`config.mk`:
```
export PLATFORM = asap7
export DESIGN_NAME = uart_tx_trigger_flat
export DESIGN_NICKNAME = d
export VERILOG_FILES = /design/src/rtl/uart_tx_trigger_if.sv /design/src/rtl/uart_tx_trigger.sv /design/src/flat_wrapper.sv
export SDC_FILE = /design/constraint.sdc
export NUM_CORES = 1
export LEC_CHECK = 0
export ABC_CLOCK_PERIOD_IN_PS = 220
export BUFFER_PORTS_ARGS = -buffer_cell BUFx4_ASAP7_75t_R
export CAP_MARGIN = 5
export CELL_PAD_IN_SITES_DETAIL_PLACEMENT = 1
export CELL_PAD_IN_SITES_GLOBAL_PLACEMENT = 1
export CORE_MARGIN = 1
export CORE_UTILIZATION = 44
export CORNER = BC
export DETAILED_ROUTE_END_ITERATION = 10
export HOLD_SLACK_MARGIN = 10.0
export PLACE_DENSITY = 0.79
export SLEW_MARGIN = 5
export SYNTH_ARGS = -nofsm -noshare
export SYNTH_HDL_FRONTEND = slang
export SYNTH_SLANG_ARGS = --single-unit
```
`constraint.sdc`:
```
# times in ps, capacitances in fF
create_clock -name clk_in -period 220 [get_ports clk_in]
set_input_delay 11 -clock clk_in [delete_from_list [all_inputs] [get_ports clk_in]]
set_output_delay 11 -clock clk_in [all_outputs]
set_load 2 [all_outputs]
```
`src/rtl/uart_tx_trigger_if.sv`:
```
// ---------------------------------------------------------------------------
// uart_tx_trigger_if
//
// Handshake between the transmit-request front end and the UART transmitter.
//   tx_start : one-cycle pulse that starts a frame      (front end -> tx)
//   tx_data  : byte to send, stable until next request  (front end -> tx)
//   tx_busy  : high while the transmitter shifts a frame (tx -> front end)
//
// master : the request front end (uart_tx_trigger)
// slave  : the UART transmitter
// ---------------------------------------------------------------------------
interface uart_tx_trigger_if;
  logic       tx_start;
  logic [7:0] tx_data;
  logic       tx_busy;

  modport master (output tx_start, output tx_data, input tx_busy);
  modport slave  (input tx_start, input tx_data, output tx_busy);
endinterface

```
`src/rtl/uart_tx_trigger.sv`:
```
// ---------------------------------------------------------------------------
// uart_tx_trigger
//
// Front end for the UART transmitter. Synchronises and debounces the raw
// Transmit button and mode switch, turns a button press (or, in auto-repeat
// mode, a held button) into exactly one tx_start pulse, captures the switch
// byte at request time and follows tx_busy so requests are neither lost nor
// doubled while a frame is in flight.
//
// Ports:
//   clk_in      system clock
//   rst         synchronous reset, active-high
//   btn_in      raw Transmit button (asynchronous)
//   switch_in   raw mode switch (asynchronous): 0 single-shot, 1 auto-repeat
//   data_in     byte to send; captured only when a request is accepted
//   tx_bus      master side of the transmitter handshake
//   btn_level   debounced button level
//   repeat_mode debounced switch level
//   tx_pending  high from request acceptance until the transfer is done
// ---------------------------------------------------------------------------
module uart_tx_trigger #(
  parameter int unsigned SYNC_STAGES     = 2,
  parameter int unsigned DEBOUNCE_CYCLES = 500000,
  parameter int unsigned REPEAT_CYCLES   = 5000000,
  parameter int unsigned BUSY_WAIT       = 4
) (
  input  logic              clk_in,
  input  logic              rst,
  input  logic              btn_in,
  input  logic              switch_in,
  input  logic [7:0]        data_in,
  uart_tx_trigger_if.master tx_bus,
  output logic              btn_level,
  output logic              repeat_mode,
  output logic              tx_pending
);

  localparam logic [19:0]       DB_MAX   = 20'(DEBOUNCE_CYCLES - 1);
  localparam logic [23:0]       RPT_MAX  = 24'(REPEAT_CYCLES - 1);
  localparam int unsigned       WAIT_W   = (BUSY_WAIT > 1) ? $clog2(BUSY_WAIT) : 1;
  localparam logic [WAIT_W-1:0] WAIT_MAX = WAIT_W'(BUSY_WAIT - 1);

  typedef enum logic [1:0] {
    IDLE,
    PEND,
    WAIT_BUSY,
    WAIT_DONE
  } state_t;

  // Input conditioning: index 0 is the button, index 1 the mode switch.
  logic [SYNC_STAGES-1:0] btn_sync;
  logic [SYNC_STAGES-1:0] sw_sync;
  logic [1:0]             synced;
  logic [1:0]             stable;
  logic [1:0][19:0]       db_cnt;

  // Request generation and FSM.
  logic        btn_level_d;
  logic        press_edge;
  logic        rpt_run;
  logic        repeat_hit;
  logic [23:0] rpt_cnt;
  logic [WAIT_W-1:0] wait_cnt;
  state_t      state;
  state_t      next_state;
  logic        capture;
  logic        start_next;
  logic        wait_inc;
  logic        tx_start_q;
  logic [7:0]  tx_data_q;

  // -------------------------------------------------------------------------
  // Synchronisers. data_in is deliberately not synchronised: it is sampled
  // only when a request is accepted and the switches are quasi-static.
  // -------------------------------------------------------------------------
  // NOTE: sequential state uses non-blocking (<=) so every flop samples the
  // pre-edge value of its neighbours; blocking here would collapse the chain.
  always_ff @(posedge clk_in) begin
    if (rst) begin
      btn_sync <= '0;
      sw_sync  <= '0;
    end else begin
      btn_sync <= {btn_sync[SYNC_STAGES-2:0], btn_in};
      sw_sync  <= {sw_sync[SYNC_STAGES-2:0], switch_in};
    end
  end

  assign synced = {sw_sync[SYNC_STAGES-1], btn_sync[SYNC_STAGES-1]};

  // -------------------------------------------------------------------------
  // Debounce: a new level is accepted only after the synced input has
  // disagreed with the stable level for DEBOUNCE_CYCLES consecutive cycles.
  // -------------------------------------------------------------------------
  always_ff @(posedge clk_in) begin
    if (rst) begin
      stable <= '0;
      db_cnt <= '0;
    end else begin
      for (int i = 0; i < 2; i++) begin
        if (synced[i] == stable[i]) begin
          db_cnt[i] <= '0;
        end else if (db_cnt[i] == DB_MAX) begin
          stable[i] <= synced[i];
          db_cnt[i] <= '0;
        end else begin
          db_cnt[i] <= db_cnt[i] + 20'd1;
        end
      end
    end
  end

  assign btn_level   = stable[0];
  assign repeat_mode = stable[1];

  // -------------------------------------------------------------------------
  // Request sources. The repeat timer only advances while the FSM is idle,
  // so the interval is measured from the end of the previous transfer.
  // -------------------------------------------------------------------------
  assign press_edge = btn_level & ~btn_level_d;
  assign rpt_run    = btn_level & repeat_mode & (state == IDLE);
  assign repeat_hit = rpt_run & (rpt_cnt == RPT_MAX);

  always_ff @(posedge clk_in) begin
    if (rst) begin
      btn_level_d <= 1'b0;
      rpt_cnt     <= '0;
    end else begin
      btn_level_d <= btn_level;
      if (!rpt_run || capture) begin
        rpt_cnt <= '0;
      end else begin
        rpt_cnt <= rpt_cnt + 24'd1;
      end
    end
  end

  // -------------------------------------------------------------------------
  // FSM: state register plus registered handshake outputs.
  // -------------------------------------------------------------------------
  always_ff @(posedge clk_in) begin
    if (rst) begin
      state      <= IDLE;
      wait_cnt   <= '0;
      tx_start_q <= 1'b0;
      tx_data_q  <= '0;
    end else begin
      state      <= next_state;
      tx_start_q <= start_next;
      // Cleared whenever not counting, so it is zero on entry to WAIT_BUSY.
      wait_cnt   <= wait_inc ? wait_cnt + 1'b1 : '0;
      if (capture) begin
        tx_data_q <= data_in;
      end
    end
  end

  // NOTE: every signal driven here gets a default first; a path that leaves
  // one unassigned would infer a latch.
  always_comb begin
    next_state = state;
    capture    = 1'b0;
    start_next = 1'b0;
    wait_inc   = 1'b0;
    unique case (state)
      IDLE: begin
        // A press edge and a repeat hit in the same cycle are one request.
        if (press_edge || repeat_hit) begin
          capture    = 1'b1;
          next_state = PEND;
        end
      end
      PEND: begin
        if (!tx_bus.tx_busy) begin
          start_next = 1'b1;
          next_state = WAIT_BUSY;
        end
      end
      WAIT_BUSY: begin
        // A transmitter that never raises busy must not hang the front end.
        if (tx_bus.tx_busy) begin
          next_state = WAIT_DONE;
        end else if (wait_cnt == WAIT_MAX) begin
          next_state = IDLE;
        end else begin
          wait_inc = 1'b1;
        end
      end
      WAIT_DONE: begin
        if (!tx_bus.tx_busy) begin
          next_state = IDLE;
        end
      end
      default: next_state = IDLE;
    endcase
  end

  assign tx_bus.tx_start = tx_start_q;
  assign tx_bus.tx_data  = tx_data_q;
  assign tx_pending      = (state != IDLE);

endmodule

```
`src/flat_wrapper.sv`:
```
// flat-port wrapper written by rule: the top's interface ports become plain ports
module uart_tx_trigger_flat 
#(
  parameter int unsigned SYNC_STAGES     = 2,
  parameter int unsigned DEBOUNCE_CYCLES = 500000,
  parameter int unsigned REPEAT_CYCLES   = 5000000,
  parameter int unsigned BUSY_WAIT       = 4
)
  (clk_in, rst, btn_in, switch_in, data_in, btn_level, repeat_mode, tx_pending, tx_bus_tx_start, tx_bus_tx_data, tx_bus_tx_busy);
  uart_tx_trigger_if tx_bus_i ();
  input  logic clk_in;
  input  logic rst;
  input  logic btn_in;
  input  logic switch_in;
  input  logic [7:0] data_in;
  output logic btn_level;
  output logic repeat_mode;
  output logic tx_pending;
  output wire logic [$bits(tx_bus_i.tx_start)-1:0] tx_bus_tx_start;
  output wire logic [$bits(tx_bus_i.tx_data)-1:0] tx_bus_tx_data;
  input wire logic [$bits(tx_bus_i.tx_busy)-1:0] tx_bus_tx_busy;
  assign tx_bus_tx_start = tx_bus_i.tx_start;
  assign tx_bus_tx_data = tx_bus_i.tx_data;
  assign tx_bus_i.tx_busy = tx_bus_tx_busy;
  uart_tx_trigger #(.SYNC_STAGES(SYNC_STAGES), .DEBOUNCE_CYCLES(DEBOUNCE_CYCLES), .REPEAT_CYCLES(REPEAT_CYCLES), .BUSY_WAIT(BUSY_WAIT)) u_core (.clk_in(clk_in), .rst(rst), .btn_in(btn_in), .switch_in(switch_in), .data_in(data_in), .tx_bus(tx_bus_i), .btn_level(btn_level), .repeat_mode(repeat_mode), .tx_pending(tx_pending));
endmodule
```
==> summary by stage, run 1 <==
Placement
Routability-driven placement finished with a final weighted congestion of 0.513. The placed wire-length estimate after detailed placement is around 720 µm. Port buffering added 24 buffers. Summing all placed instances gives a cell area of around 63 µm².

Outcome
The run finished with clean final reports.

CTS
The number of levels the H-tree was split into is 3. The clock input transition at the sequential cells of the worst setup and hold paths is around 19 ps. Hold repair after CTS inserted 29 buffers. The number of instances resized during post-cts repair is 0. The total number of clock tree sinks is 84. The later-pin clock latency in the skew report is between 40 and 50 ps. The TritonCTS clock tree is done. CTS placed an instance of BUFx4_ASAP7_75t_R at the clock tree root. In this run the deepest clock path goes through 2 buffers. The number of clock buffers inserted by TritonCTS is 9. In this run the post-CTS setup repair buffer count came out at 0.

Global route
The first global-routing pass estimated between 1500 and 2000 µm of wire. The total overflow reported by the global router is 0. The total routing usage reported by global routing is about 7.4%. The number of global-route vias before repair was 3885. Entering global routing, the biggest net connects 24 pins.

Floorplanning
The horizontal extent of the die is around 13 µm. For this configuration, the core starts out at a cell density of roughly 45%. The die is roughly 13 µm tall. The I/O pin count is 25. The die footprint is 176 µm².

The floorplan has 41 rows. After floorplanning, the core was sized to cover about 120 µm².

Worst hold path
The worst hold path class is in2reg. The worst hold path was traced through 5 stages.

Synthesis
Ranked by total cell area, the synthesized netlist is headed by DFFHQNx1_ASAP7_75t_R 44%, AND3x1_ASAP7_75t_R 8.0%, NAND2x1_ASAP7_75t_R 6.9%, OR3x1_ASAP7_75t_R 5.5%, AND4x1_ASAP7_75t_R 4.0%. The count of state elements after synthesis is 84. The cell type with the largest total area after synthesis is DFFHQNx1_ASAP7_75t_R. The post-synthesis average cell area is roughly 0.13 µm².

After synthesis the cells add up to 55.9 µm². For this run, the number of Yosys warnings is 1. The number of distinct standard cells referenced by the synthesized netlist is 26.

Among all flip-flop cells after synthesis, the most frequent one is DFFHQNx1_ASAP7_75t_R. The share of async-settable or async-resettable flops after synthesis is 0%. The area share of the largest cell type after synthesis is between 40% and 50%.

The gate count after technology mapping is 424. The share of the Yosys chip area taken by registers is 43.8%. The net count after synthesis is between 400 and 500.

Setup path
The kind of cell with the highest combined delay along the critical path is simple AND/OR/NAND/NOR gates. For the worst flop-to-flop path, the logic depth is 5. Together, buffers and inverters on the worst path number 0. The critical path class is reg2reg. The maximum fanout along the worst path is 7.

The critical path launch point type is a flop. The standard cell with the maximum stage delay on the critical path is OR4x1_ASAP7_75t_R. In this run the register-to-register setup slack is between 10 and 15 ps. The nature of the critical path endpoint is a flop. On the worst path, the slowest cell contributes a delay of about 43 ps. Data arrives at the worst endpoint at approximately 250 ps. The instance count on the critical path is 5.

Walking the worst path, the cells encountered are OR5x1, OR4x1, OR3x1, XOR2x2, AND2x2. STA puts the critical path data required time at 261 ps.

STA
The final-layout worst hold slack is roughly 14 ps. In this run the tightest slew margin relative to its limit is 84.5%. The number of hold violations in the final report is 0. For the pin with the worst max-slew slack, the measured transition is roughly 50 ps. The number of pins exceeding their max-slew limit in the final report is 0. Of the available clock period, the critical path in the final layout requires between 90% and 100%. Static timing analysis puts the maximum clock frequency at between 4000 and 5000 MHz. The minimum clock period is about 210 ps. Between clock sinks in the finished design, the worst skew comes to between 2 and 3 ps.

Setup repair after global routing left no endpoint under its margin. Setup violations remaining at the end of the flow were counted as 0. The sum of negative setup slack is 0 ps.

Cells and area
The area of all placed cells without fillers is 66.6 µm². The number of antenna diodes in the final layout is 0. The library cell used most frequently in the layout, excluding fill and tap cells, is DFFHQNx1_ASAP7_75t_R.

The proportion of layout cells with a drive suffix above 1 is 34.5%. In the layout the commonest cells are 84 x DFFHQNx1_ASAP7_75t_R, 51 x AND3x1_ASAP7_75t_R, 44 x NAND2x1_ASAP7_75t_R, 39 x BUFx3_ASAP7_75t_R, 35 x OR3x1_ASAP7_75t_R. From synthesis to final layout, the design area changed by 19.2%. The net total in the final layout is roughly 520.

Pwr
Combinational logic is responsible for approximately 3.4% of the overall power. Dividing total power by cell area gives a power density of approximately 15000 nW/µm². The standby leakage power is about 45 nW. The power spent charging and discharging nets is 0.216 mW. Of the total power, the share spent switching nets is a little over a fifth.

The share of total power dissipated in the clock network is between 30% and 40%. The internal portion of the total power is 0.788 mW. The share of power burned in registers is a little under three fifths. The largest vdd supply drop is between 9 and 10 mV.

Detailed routing
Once detail routing completed, the nets flagged for antenna violations numbered 0. The wire length per cell is 1.74 µm. The via density per instance is between 6 and 7. The first detailed-routing pass ran for 3 iterations. After detailed routing, the number of remaining DRC violations is 0. The post-detailed-routing wire length is 1030 µm. The violation count after the first detailed-route iteration is 77. The total via count after detailed routing is 3910.

Run
The number of maximum-capacitance violations is 0.
[tightest hold or removal path, cell delays in order]
cell and delay [ps]:
BUFx2_ASAP7_75t_R 10, BUFx4_ASAP7_75t_R 17, BUFx2_ASAP7_75t_R 12, AND2x2_ASAP7_75t_R 12, BUFx2_ASAP7_75t_R 12
[stage by stage]
| stage | setup WS [ps] | power (mW) | cells | util (%) |
|---|---|---|---|---|
| finish | 11.9 | 1.00 | 595 | 53.6 |
| global route | 6.39 | 1.02 | 595 | 53.6 |
| CTS | 11.5 | 1.01 | 595 | 53.6 |
| detailed placement | 8.90 | 0.619 | 552 | 50.4 |
| global placement | 12.7 | 0.619 | 552 | 50.4 |
| floorplan | 0.508 | 0.610 | 424 | - |
[final cells by class]
| cell class | count | area (µm²) |
|---|---|---|
| clock buffer | 11 | 1.59 |
| clock inverter | 3 | 0.219 |
| fill | 868 | 57.7 |
| inverter | 32 | 1.40 |
| multi-input combinational | 291 | 28.6 |
| sequential | 84 | 24.5 |
| tap | 82 | 2.39 |
| timing repair buffer | 92 | 7.98 |
[layer usage]
metal | wire [µm] | global-route usage (%) | part of all wire, %
M6 | 0 | 0 | 0
M2 | 452 | 17.0 | 44
M3 | 511 | 15.1 | 49
M7 | 0 | 0 | 0
M5 | 14 | 1.54 | 1.4
M4 | 54 | 2.59 | 5.2
[power by group through the flow]
stage / Clock (mW) / Combinational (mW) / Sequential (mW)
2_1_floorplan: 0 / 0.0125 / 0.597
3_3_place_gp: 0 / 0.0222 / 0.597
3_5_place_dp: 0 / 0.0225 / 0.597
4_1_cts: 0.401 / 0.0336 / 0.575
5_1_grt: 0.415 / 0.0353 / 0.574
6_report: 0.396 / 0.0337 / 0.574
[state kept, by name, summed over array words and instances (netlist names)]
signal and flops:
u_core.state 2, u_core.btn_level_d 1, u_core.wait_cnt 2, u_core.stable 2, u_core.sw_sync 2, u_core.tx_bus.tx_start 1, u_core.tx_bus.tx_data 8, u_core.btn_sync 2
u_core.db_cnt 40, u_core.rpt_cnt 24
[Yosys cell counts, types with 11 or more instances]
cell                  count
DFFHQNx1_ASAP7_75t_R     84
AND3x1_ASAP7_75t_R       51
NAND2x1_ASAP7_75t_R      44
OR3x1_ASAP7_75t_R        35
INVx1_ASAP7_75t_R        32
AND4x1_ASAP7_75t_R       22
AND2x2_ASAP7_75t_R       19
OR4x1_ASAP7_75t_R        19
OR2x2_ASAP7_75t_R        18
NOR2x1_ASAP7_75t_R       17
BUFx2_ASAP7_75t_R        16
XOR2x2_ASAP7_75t_R       13
OAI21x1_ASAP7_75t_R      11
[path summary, 6_finish.rpt]
kind	startpoint	to
setup / recovery	u_core.rpt_cnt[4]	u_core.rpt_cnt[16]
hold / removal	switch_in	u_core.sw_sync[0]
setup reg to reg	u_core.rpt_cnt[4]	u_core.rpt_cnt[16]
hold reg to reg	u_core.sw_sync[0]	u_core.sw_sync[1]
[kinds of logic (layout without fill, tap and decap cells)]
| kind of cell | after synthesis | count (layout) | share of synthesized area, % |
|---|---|---|---|
| buffers and inverters | 49 | 138 | 5.06 |
| DFF | 84 | 84 | 43.8 |
| xor gates and xnor gates | 17 | 17 | 4.88 |
| AOI/OAI and AO/OA | 26 | 26 | 5.01 |
| and+or+nand+nor | 248 | 248 | 41.2 |
(Power assumes the default switching activity.)
==> run 2, diff against run 1 <==
- CELL_PAD_IN_SITES_DETAIL_PLACEMENT: 1 -> 0
==> run 2 against run 1 <==
Net effect: via count decreased by 2.3%; clock skew rose by 0.26 ps; register-to-register slack about the same; combinational power down 2%; die area unchanged; count of clock-buffer cells in the layout grew 3; clock power rose by 27%; sequential power is essentially flat; routed wire length down 9.4%; critical path depth up 2; fmax up 0.72%; sequential cell count did not move; critical path type unchanged; largest cell class unchanged; largest power group unchanged.
==> summary by stage, run 2 (same netlist as run 1, synthesis figures left out) <==
Cells and area
The most common cell after layout, fill and taps aside is DFFHQNx1_ASAP7_75t_R (unchanged). The number of diodes added for antenna fixing was 0 (unchanged). Commonest cells after routing, fill and taps aside: 84 x DFFHQNx1_ASAP7_75t_R, 51 x AND3x1_ASAP7_75t_R, 44 x NAND2x1_ASAP7_75t_R, 39 x BUFx3_ASAP7_75t_R, 35 x OR3x1_ASAP7_75t_R (unchanged). The proportion of layout cells with a drive suffix above 1 came to 34.8% (was 34.5%). The net total in the final layout is 523 (unchanged).

The largest register by flop count is u_core.db_cnt (unchanged). The synthesis-to-layout area growth is 20.6% (was 19.2%). The flip-flop count of the largest register, all copies and words added came to 40 (unchanged).

Floorplanning
The effective utilization at floorplan was 44.9% (unchanged). The area inside the core boundary is 124 µm² (unchanged). The die span in y is 13.3 µm (unchanged). The die footprint was 176 µm² (unchanged). The number of rows in the core area is 41 (unchanged). The horizontal extent of the die is 13.3 µm (unchanged).

The I/O pin count is 25 (unchanged).

Outcome
Result of the run: complete, no violations (unchanged).

Global route
The total overflow reported by the global router is 0 (unchanged). The total routing usage reported by global routing is 6.88% (was 7.45%). The number of global-route vias before repair is 3648 (was 3885). The wire length of the first global-routing pass came to 1610 µm (was 1750 µm).

The largest net degree at the start of global routing is 24 (unchanged).

CTS
The post-CTS setup-driven buffer insertion count was 0 (unchanged). The number of instances resized during post-cts repair is 0 (unchanged). The number of clock buffers inserted by TritonCTS was 9 (unchanged). The total number of clock tree sinks is 84 (unchanged). The cell chosen for the clock root is BUFx4_ASAP7_75t_R (unchanged). The number of levels the H-tree was split into is 3 (unchanged). The clock input transition at the sequential cells of the worst setup and hold paths is 19 ps (about the same). The later-pin clock latency in the skew report is 49 ps (about the same).

The TritonCTS clock tree is done (unchanged). The largest buffer count on any clock path was 2 (unchanged).

STA
The transition time at the pin with the least slew margin is 48.4 ps (was 49.7 ps). The share of the clock period used by the worst path after layout is 93.9% (was 94.6%). The minimum clock period is 207 ps (was 208 ps). The number of pins exceeding their max-slew limit in the final report is 0 (unchanged). The maximum clock rate is 4840 MHz (was 4800 MHz). The final-layout worst hold slack is 13.7 ps (was 14.1 ps). Setup repair after global routing missed its margin: false (unchanged).

The number of hold violations in the final report is 0 (unchanged). The sum of negative setup slack was 0 ps (unchanged). The worst-case headroom to the max-slew limit is 84.9% (was 84.5%). The setup-violating endpoint count in the final report was 0 (unchanged). The worst setup skew after layout is 3.08 ps (was 2.82 ps).

Pwr
The largest vdd supply drop came to 9.48 mV (was 9.62 mV). The standby leakage power is 45.9 nW (was 45.1 nW). The overall power after layout is 1.11 mW (was 1.00 mW).

The power density relative to cell area is 16500 nW/µm² (was 15100 nW/µm²).

Setup path
The maximum fanout along the worst path is 23 (was 7). The required time reported for the critical path endpoint came to 268 ps (was 261 ps). The nature of the critical path endpoint is a flop (unchanged).

The critical path launch point type is a flop (unchanged). The worst path arrival time is 255 ps (was 249 ps). The critical path class is reg2reg (unchanged).

Detailed routing
The routed length on M4 was 56 µm (was 54 µm). The routed wire length on M3 is 452 µm (was 511 µm). The first-pass iteration count of the detailed router is 3 (unchanged). The via density per instance is 6.40 (was 6.57). The post-detailed-routing wire length is 936 µm (was 1030 µm).

The wire length per cell was 1.57 µm (was 1.74 µm). The total via count after detailed routing was 3819 (was 3910). The violation count after the first detailed-route iteration came to 101 (was 77). The residual antenna-violating net count after detailed routing was 0 (unchanged). The length of routed wiring on M2 is 411 µm (was 452 µm). The number of DRC violations after detailed routing is 0 (unchanged).

Placement
The placed wire-length estimate after detailed placement is 635 µm (was 719 µm). The port buffer count is 24 (unchanged). The global placement routability congestion is 0.513 (unchanged).

Worst hold path
The worst hold path class is in2reg (unchanged).

Run
The number of maximum-capacitance violations is 0 (unchanged).
[run 2: cell type report]
class / instances / area [µm²]
tap: 82 / 2.39
clock buffer: 14 / 2.38
multi-input combinational: 291 / 28.6
timing repair buffer: 92 / 7.98
inverter: 32 / 1.40
sequential: 84 / 24.5
fill: 620 / 57.0
clock inverter: 2 / 0.175
[run 2: final timing paths]
check | endpoint | cells after the start | startpoint | slack, ps
worst max-delay path | u_core.rpt_cnt[22] | 7 | u_core.rpt_cnt[4] | 13
worst min-delay path | u_core.state[0] | 4 | tx_bus_tx_busy | 14
worst max register to register | u_core.rpt_cnt[22] | 7 | u_core.rpt_cnt[4] | 13
worst min register to register | u_core.btn_sync[1] | 1 | u_core.btn_sync[0] | 30
[run 2: routing by layer]
layer,share of wire (%),global-route usage (%)
M6,0,0
M3,48,12.8
M2,44,16.4
M5,1.7,1.79
M4,6.0,2.77
M7,0,0
[run 2: what timing repair did]
| action | 4_1_cts | 5_1_grt |
|---|---|---|
| endpoints found under the setup margin | 0 | 0 |
| hold endpoints to repair | 19 | 0 |
| hold buffers | 29 | 0 |
[run 2: per-stage QoR]
step           area [µm²]  setup slack [ps]  utilization (%)  std cells
6_report             67.4              13.3             54.2        597
3_3_place_gp         62.7              12.7             50.4        552
2_1_floorplan        55.9             0.508                -        424
4_1_cts              67.4              13.6             54.2        597
5_1_grt              67.4              9.33             54.2        597
3_5_place_dp         62.7              9.65             50.4        552
[run 2: power by group]
group | switching [mW] | internal, mW | total, mW
clock | 0.208 | 0.296 | 0.504
combinational | 0.0143 | 0.0188 | 0.0331
sequential | 0.000891 | 0.573 | 0.574
total | 0.223 | 0.888 | 1.11
[run 2: worst max-delay path: stages (launching register included)]
cell and delay, ps:
DFFHQNx1_ASAP7_75t_R 41, OR5x1_ASAP7_75t_R 42, BUFx3_ASAP7_75t_R 20, NOR2x1_ASAP7_75t_R 8, AND4x1_ASAP7_75t_R 27, NOR2x1_ASAP7_75t_R 11
BUFx3_ASAP7_75t_R 24, AND2x2_ASAP7_75t_R 24
